`config.mk`:
```
export PLATFORM = ihp-sg13g2
export DESIGN_NAME = k2_core_p_flat
export DESIGN_NICKNAME = d
export VERILOG_FILES = /design/src/rtl/k2_core_p_if.sv /design/src/rtl/k2_core_p.sv /design/src/flat_wrapper.sv
export SDC_FILE = /design/constraint.sdc
export NUM_CORES = 1
export LEC_CHECK = 0
export BUFFER_PORTS_ARGS = -buffer_cell sg13g2_buf_2
export CAP_MARGIN = 40
export CORE_MARGIN = 17
export CORE_UTILIZATION = 57
export DETAILED_ROUTE_END_ITERATION = 10
export PLACE_DENSITY = 0.93
export SYNTH_ARGS = -nofsm -noshare
export SYNTH_HDL_FRONTEND = slang
export SYNTH_SLANG_ARGS = --single-unit
```
`constraint.sdc`:
```
create_clock -name clk -period 1.3 [get_ports clk]
set_input_delay 0.26 -clock clk [delete_from_list [all_inputs] [get_ports clk]]
set_output_delay 0.26 -clock clk [all_outputs]
set_load 0.005 [all_outputs]
```
`src/rtl/k2_core_p_if.sv`:
```
`default_nettype none
// ============================================================================
// Module   : k2_core_p_if
// Purpose  : Bundles the k2_core_p control, instruction-fetch and result
//            signals so the core and its environment share one port.
// Signals  : start, stall      - run control into the core
//            imem_addr         - fetch address (PC) out of the core
//            imem_data         - instruction word back from async memory
//            out_data/out_valid- RO value and its one-cycle update pulse
//            halted, carry_flag- status out of the core
// Modports : master - the core side; slave - the environment side
// Revision : 1.0 - initial release
// ============================================================================
interface k2_core_p_if #(
   parameter int DATA_W = 4,
   parameter int PC_W   = 4,
   parameter int IMM_W  = 3
);
   logic                start;
   logic                stall;
   logic [PC_W-1:0]     imem_addr;
   logic [IMM_W+4:0]    imem_data;
   logic [DATA_W-1:0]   out_data;
   logic                out_valid;
   logic                halted;
   logic                carry_flag;

   modport master (
      input  start, stall, imem_data,
      output imem_addr, out_data, out_valid, halted, carry_flag
   );

   modport slave (
      output start, stall, imem_data,
      input  imem_addr, out_data, out_valid, halted, carry_flag
   );
endinterface
`default_nettype wire

```
`src/rtl/k2_core_p.sv`:
```
`default_nettype none
// ============================================================================
// Module   : k2_core_p
// Purpose  : Tiny accumulator-style core: three data registers (RA, RB, RO),
//            a carry flag, unconditional/conditional jumps and HALT. One
//            instruction per cycle from an asynchronous instruction memory.
// Ports    : clk   - single clock, rising-edge
//            reset - synchronous, active-high
//            bus   - k2_core_p_if.master (start, stall, imem_addr,
//                    imem_data, out_data, out_valid, halted, carry_flag)
// Encoding : MSB first  J, C, D[1:0], S, imm[IMM_W-1:0]
// Revision : 1.0 - initial release
// ============================================================================
module k2_core_p #(
   parameter int DATA_W = 4,
   parameter int PC_W   = 4,
   parameter int IMM_W  = 3
) (
   input  wire             clk,
   input  wire             reset,
   k2_core_p_if.master     bus
);
   localparam int INST_W = IMM_W + 5;

   typedef enum logic [1:0] {
      ST_IDLE   = 2'd0,
      ST_RUN    = 2'd1,
      ST_HALTED = 2'd2
   } state_t;

   state_t              state_q, state_d;
   logic [PC_W-1:0]     pc_q, pc_d;
   logic [DATA_W-1:0]   ra_q, ra_d;
   logic [DATA_W-1:0]   rb_q, rb_d;
   logic [DATA_W-1:0]   ro_q, ro_d;
   logic                carry_q, carry_d;
   logic                out_valid_q, out_valid_d;

   // Instruction field decode
   logic                inst_j;
   logic                inst_c;
   logic [1:0]          inst_dst;
   logic                inst_s;
   logic [IMM_W-1:0]    inst_imm;

   assign inst_j   = bus.imem_data[INST_W-1];
   assign inst_c   = bus.imem_data[INST_W-2];
   assign inst_dst = bus.imem_data[INST_W-3 -: 2];
   assign inst_s   = bus.imem_data[IMM_W];
   assign inst_imm = bus.imem_data[IMM_W-1:0];

   // ALU: imm[0] selects subtract, done as RA + ~RB + 1 so the carry out
   // reads as "no borrow" for subtraction.
   logic [DATA_W-1:0]   alu_b;
   logic [DATA_W:0]     alu_sum;
   logic [DATA_W-1:0]   imm_data;
   logic [PC_W-1:0]     imm_pc;
   logic [PC_W-1:0]     pc_inc;
   logic [DATA_W-1:0]   wr_val;

   assign alu_b    = inst_imm[0] ? ~rb_q : rb_q;
   assign alu_sum  = {1'b0, ra_q} + {1'b0, alu_b} + {{DATA_W{1'b0}}, inst_imm[0]};
   assign imm_data = DATA_W'(inst_imm);
   assign imm_pc   = PC_W'(inst_imm);
   assign pc_inc   = pc_q + PC_W'(1);
   assign wr_val   = inst_s ? imm_data : alu_sum[DATA_W-1:0];

   always_comb begin
      state_d     = state_q;
      pc_d        = pc_q;
      ra_d        = ra_q;
      rb_d        = rb_q;
      ro_d        = ro_q;
      carry_d     = carry_q;
      out_valid_d = 1'b0;

      case (state_q)
         ST_IDLE, ST_HALTED: begin
            if (bus.start) begin
               state_d = ST_RUN;
            end
         end

         ST_RUN: begin
            if (!bus.stall) begin
               pc_d = pc_inc;
               if (inst_j && inst_c) begin
                  // HALT wins over a simultaneous start: start is not
                  // looked at while in RUN.
                  state_d = ST_HALTED;
               end else if (inst_j) begin
                  pc_d = imm_pc;
               end else if (inst_c) begin
                  if (carry_q) begin
                     pc_d = imm_pc;
                  end
               end else begin
                  case (inst_dst)
                     2'b00: ra_d = wr_val;
                     2'b01: rb_d = wr_val;
                     2'b10: begin
                        ro_d        = ra_q;
                        out_valid_d = 1'b1;
                     end
                     default: ;
                  endcase
                  // RO moves never touch the flag; D=11 with S=0 is the
                  // compare form that only updates it.
                  if (!inst_s && (inst_dst != 2'b10)) begin
                     carry_d = alu_sum[DATA_W];
                  end
               end
            end
         end

         default: begin
            state_d = ST_IDLE;
         end
      endcase
   end

   always_ff @(posedge clk) begin
      if (reset) begin
         state_q     <= ST_IDLE;
         pc_q        <= '0;
         ra_q        <= '0;
         rb_q        <= '0;
         ro_q        <= '0;
         carry_q     <= 1'b0;
         out_valid_q <= 1'b0;
      end else begin
         state_q     <= state_d;
         pc_q        <= pc_d;
         ra_q        <= ra_d;
         rb_q        <= rb_d;
         ro_q        <= ro_d;
         carry_q     <= carry_d;
         out_valid_q <= out_valid_d;
      end
   end

   assign bus.imem_addr  = pc_q;
   assign bus.out_data   = ro_q;
   assign bus.out_valid  = out_valid_q;
   assign bus.halted     = (state_q == ST_HALTED);
   assign bus.carry_flag = carry_q;

endmodule
`default_nettype wire
```
`src/flat_wrapper.sv`:
```
// flat-port wrapper written by rule: the top's interface ports become plain ports
module k2_core_p_flat 
#(
   parameter int DATA_W = 4,
   parameter int PC_W   = 4,
   parameter int IMM_W  = 3
)
  (clk, reset, bus_start, bus_stall, bus_imem_data, bus_imem_addr, bus_out_data, bus_out_valid, bus_halted, bus_carry_flag);
  k2_core_p_if #(.DATA_W(DATA_W), .PC_W(PC_W), .IMM_W(IMM_W)) bus_i ();
  input  wire clk;
  input  wire reset;
  input wire logic [$bits(bus_i.start)-1:0] bus_start;
  input wire logic [$bits(bus_i.stall)-1:0] bus_stall;
  input wire logic [$bits(bus_i.imem_data)-1:0] bus_imem_data;
  output wire logic [$bits(bus_i.imem_addr)-1:0] bus_imem_addr;
  output wire logic [$bits(bus_i.out_data)-1:0] bus_out_data;
  output wire logic [$bits(bus_i.out_valid)-1:0] bus_out_valid;
  output wire logic [$bits(bus_i.halted)-1:0] bus_halted;
  output wire logic [$bits(bus_i.carry_flag)-1:0] bus_carry_flag;
  assign bus_i.start = bus_start;
  assign bus_i.stall = bus_stall;
  assign bus_i.imem_data = bus_imem_data;
  assign bus_imem_addr = bus_i.imem_addr;
  assign bus_out_data = bus_i.out_data;
  assign bus_out_valid = bus_i.out_valid;
  assign bus_halted = bus_i.halted;
  assign bus_carry_flag = bus_i.carry_flag;
  k2_core_p #(.DATA_W(DATA_W), .PC_W(PC_W), .IMM_W(IMM_W)) u_core (.clk(clk), .reset(reset), .bus(bus_i));
endmodule
```
==> impl_summary.txt <==
----------------------------------------------------
[Detailed routing]
  Metal3 wirelength from detailed routing ... roughly 1600 µm
  Drt via density ... approximately 5.8
  Wl on Metal2 ... around 2500 µm
  Count of nets left with antenna violations after detail routing ... 0
  Metal4 Wirelength ... 205 µm
  Highest metal used ... Metal4
  Detailed-route wire length per cell ... between 20 and 25 µm
  Post-detailed-routing wire length ... 4342 µm
  Detailed-routing iteration count for the pre-antenna-repair pass ... 4
  Total via count after detailed routing ... 1,237
  Total DRC errors in the routed layout ... 0
  Number of DRC markers after the initial detailed-route iteration ... 153

[Critical path]
  Reg2reg setup slack ... 0.11 ns
  Startpoint of the lowest-slack register-to-register path ... u_core.rb_q[1]
  Worst EP required ... between 1 and 1.5 ns
  Critical path class ... reg2reg
  Endpoint kind of the worst setup timing path ... register
  Arrival time of the worst setup path ... 1.24 ns
  Category of the worst setup path launch point ... register
  Count of cells along the worst register-to-register path ... 6
  Biggest fanout along the worst timing path ... 6
  Critical path origin ... u_core.rb_q[1]
  Critical path capture point ... u_core.ra_q[2]
  Worst flop-to-flop path endpoint ... u_core.ra_q[2]

[Cells and area]
  Multi-input gate area in the final layout ... 1248 µm²
  # fillers ... 186
  Fraction of final layout cells with drive strength greater than 1 ... 16.04%
  Number of inserted diodes ... 0
  Nets@finish ... 226
  Top library cells by usage in the layout, fill and taps aside ... buf_2 (29), dfrbpq_1 (20), tiehi (20)
  Cell Count, Final, Fillers Out ... 212
  Most frequent standard cell in the layout excluding fill and tap cells ... buf_2
  Sequential cell area ... 979.8 µm²
  Area grow syn2layout ... 17.09%
  Total non-filler cell area in the finished layout ... 2772 µm²

[Synthesis]
  Post-synth cell types ... 31
  Register bit total from synthesis ... 20
  Post-Syn Area ... 2368 µm²
  Number of warnings reported in the yosys synthesis log ... 1
  Synthesized instance count ... 162
  Fraction of the yosys area taken by sequential cells ... around two fifths
  Mean post-synth cell area ... 14.62 µm²

[CTS]
  Clock sink count ... 20
  CTS hold repair buffers ... 0
  Clock slew at reported path FFs ... 0.06 ns
  Clk Latency, worst-skew pair ... 0.20 ns
  CTS HTree Levels ... 2
  Clock tree from TritonCTS ... done
  Master cell of the clock root buffer ... buf_2
  PostCTS Resize Cnt ... 0
  Cts bufs inserted ... 5
  Clock Tree Buf Depth ... 2
  Setup Buffers After CTS ... 0

[Placed design]
  Weighted congestion at the end of routability-driven global placement ... approximately 0.53
  Post-place instance area ... ~2700 µm²
  Place WS ... -0.01904 ns
  Total placed cells including tap cells ... 207
  Count of port buffers added during placement ... 22
  Post-detailed-placement half-perimeter wirelength ... 3519 µm

[Power and ir drop]
  Internal power contribution ... about 950 µW
  Net Sw Frac ... between 10% and 20%
  Gate power share ... 9.0%
  Worst VDD drop ... 2.751 mV
  Reported net switching power ... 190.7 µW
  Pwr dens ... about 410 nW/µm²
  Portion of total power attributed to sequential cells ... 73.6%
  Standby leakage power ... ~0.081 µW
  Overall power ... about 1100 µW
  Clock group share of total power ... 17.4%

[STA]
  RSZ-0062 raised after global routing ... no
  Max Clock Freq ... 837.5 MHz
  Normalized max-slew margin ... 89.61%
  Crit share post-route ... 91.84%
  Count of endpoints failing hold in the final timing report ... 0
  Pins Over Slew Limit ... 0
  Period minus WS final ... 1.194 ns
  Total Neg Setup Slack ... 0 ns
  Setup slack after layout ... 0.1060 ns
  Final-report setup violation count ... 0
  Pin slew with the least headroom to its limit ... 0.2606 ns
  Number of max-fanout violations in the final report ... 0
  Setup clock skew after layout ... between 0.008 and 0.009 ns

[Die]
  Starting density of the core ... between 60% and 70%
  Overall die width ... 98.45 µm
  Total number of placement rows ... 16
  Count of inserted tapcells ... 0
  Floorplan die area ... between 9000 and 10,000 µm²
  Die height ... 98.45 µm
  Area inside the core boundary ... 3861 µm²
  Top-level I/O count ... 23

[GRT]
  Vias in the first global route ... ~1,200
  First-pass GRT wire length ... 7228 µm
  GRT Overall Usage ... 6.973%
  Number of antenna violations at the first check in global routing ... 0
  Global route total overflow ... 0
  Largest net degree at the start of global routing ... 9

[Flow run]
  Max-cap viol count ... 0

[Hold path]
  Kind of path behind the tightest hold check ... in2reg

[Status]
  Run status ... finished, final reports clean

----------------------------------------------------
-- cells by family (layout without fill, tap and decap cells) --
group	after synthesis	count (layout)	share of synthesized area (%)
simple gates	76	76	30.81
buf+inv	17	48	5.594
other cells	1	20	0.3065
mux	1	1	0.7663
compound gates	38	38	15.63
xor+xnor	9	9	5.518
flops	20	20	41.38
-- final cells by class --
type                       instances  share of cell area (%)
tie                               20                   5.236
multi-input combinational        124                   45.03
inverter                           8                   1.767
timing repair buffer              35                   10.99
sequential                        20                   35.34
clock buffer                       5                   1.636
-- flip-flops by register name, indices dropped and copies added (netlist names) --
name / cells
u_core.bus.out_data: 4
u_core.bus.carry_flag: 1
u_core.state_q: 2
u_core.ra_q: 4
u_core.bus.imem_addr: 4
u_core.rb_q: 4
u_core.bus.out_valid: 1
-- power groups by stage --
stage	Clock, µW	Sequential, µW	Combinational [µW]
after global routing	229	841	114
after global placement	0	856	96.4
after floorplan	0	855	66.8
after CTS	208	842	100
after detailed placement	0	856	100
final	199	843	103
-- how the worst min path moves through the flow --
stage	startpoint	endpoint	slack, ns	depth (start not counted)
floorplan	u_core.ra_q[2]	u_core.bus.out_data[2]	0.28	2
global placement	u_core.bus.out_data[3]	u_core.bus.out_data[3]	0.29	2
detailed placement	u_core.bus.out_data[0]	u_core.bus.out_data[0]	0.30	2
CTS	reset	u_core.bus.out_data[3]	0.22	2
global route	bus_start	u_core.state_q[0]	0.22	3
finish	reset	u_core.bus.out_data[3]	0.23	2
-- cells in the mapped netlist --
cell	n	share of area, %
a21o_1	1	0.54
a21oi_1	16	6.1
a221oi_1	3	1.8
a22oi_1	3	1.4
and2_1	1	0.38
and3_2	1	0.54
buf_1	5	1.5
buf_2	2	0.77
buf_4	2	1.2
dfrbpq_1	20	41
inv_1	7	1.6
inv_4	1	0.46
mux2_1	1	0.77
nand2_1	14	4.3
nand2b_1	12	4.6
nand3_1	6	2.3
nand3b_1	5	2.7
nand4_1	4	1.8
nor2_1	9	2.8
nor2b_1	8	3.1
nor3_1	3	1.1
nor3_2	1	0.69
nor4_1	1	0.46
nor4_2	1	0.92
o21ai_1	15	5.7
or2_1	4	1.5
or3_1	1	0.54
or4_1	5	3.1
tiehi	1	0.31
xnor2_1	5	3.1
xor2_1	4	2.5
-- critical path: stages, from the launching register on --
cell and delay [ns]:
dfrbpq_1 0.24, nor2b_1 0.10, o21ai_1 0.14, nand4_1 0.17, xnor2_1 0.12, nand2b_1 0.10
a221oi_1 0.17
-- per-stage QoR --
stage	util, %	hold WS, ns
2_1_floorplan	-	0.2831
3_3_place_gp	70.63	0.2916
3_5_place_dp	70.63	0.2979
4_1_cts	71.80	0.2214
5_1_grt	71.80	0.2224
6_report	71.80	0.2305
-- routing by layer --
| layer | vias to the layer above | global-route usage [%] |
|---|---|---|
| Metal4 | 0 | 0.5165 |
| Metal2 | 534 | 20.66 |
| Metal5 | - | 0 |
| Metal3 | 45 | 8.433 |
| Metal1 | 658 | - |
Note: power is estimated with default switching activity, not from simulation.
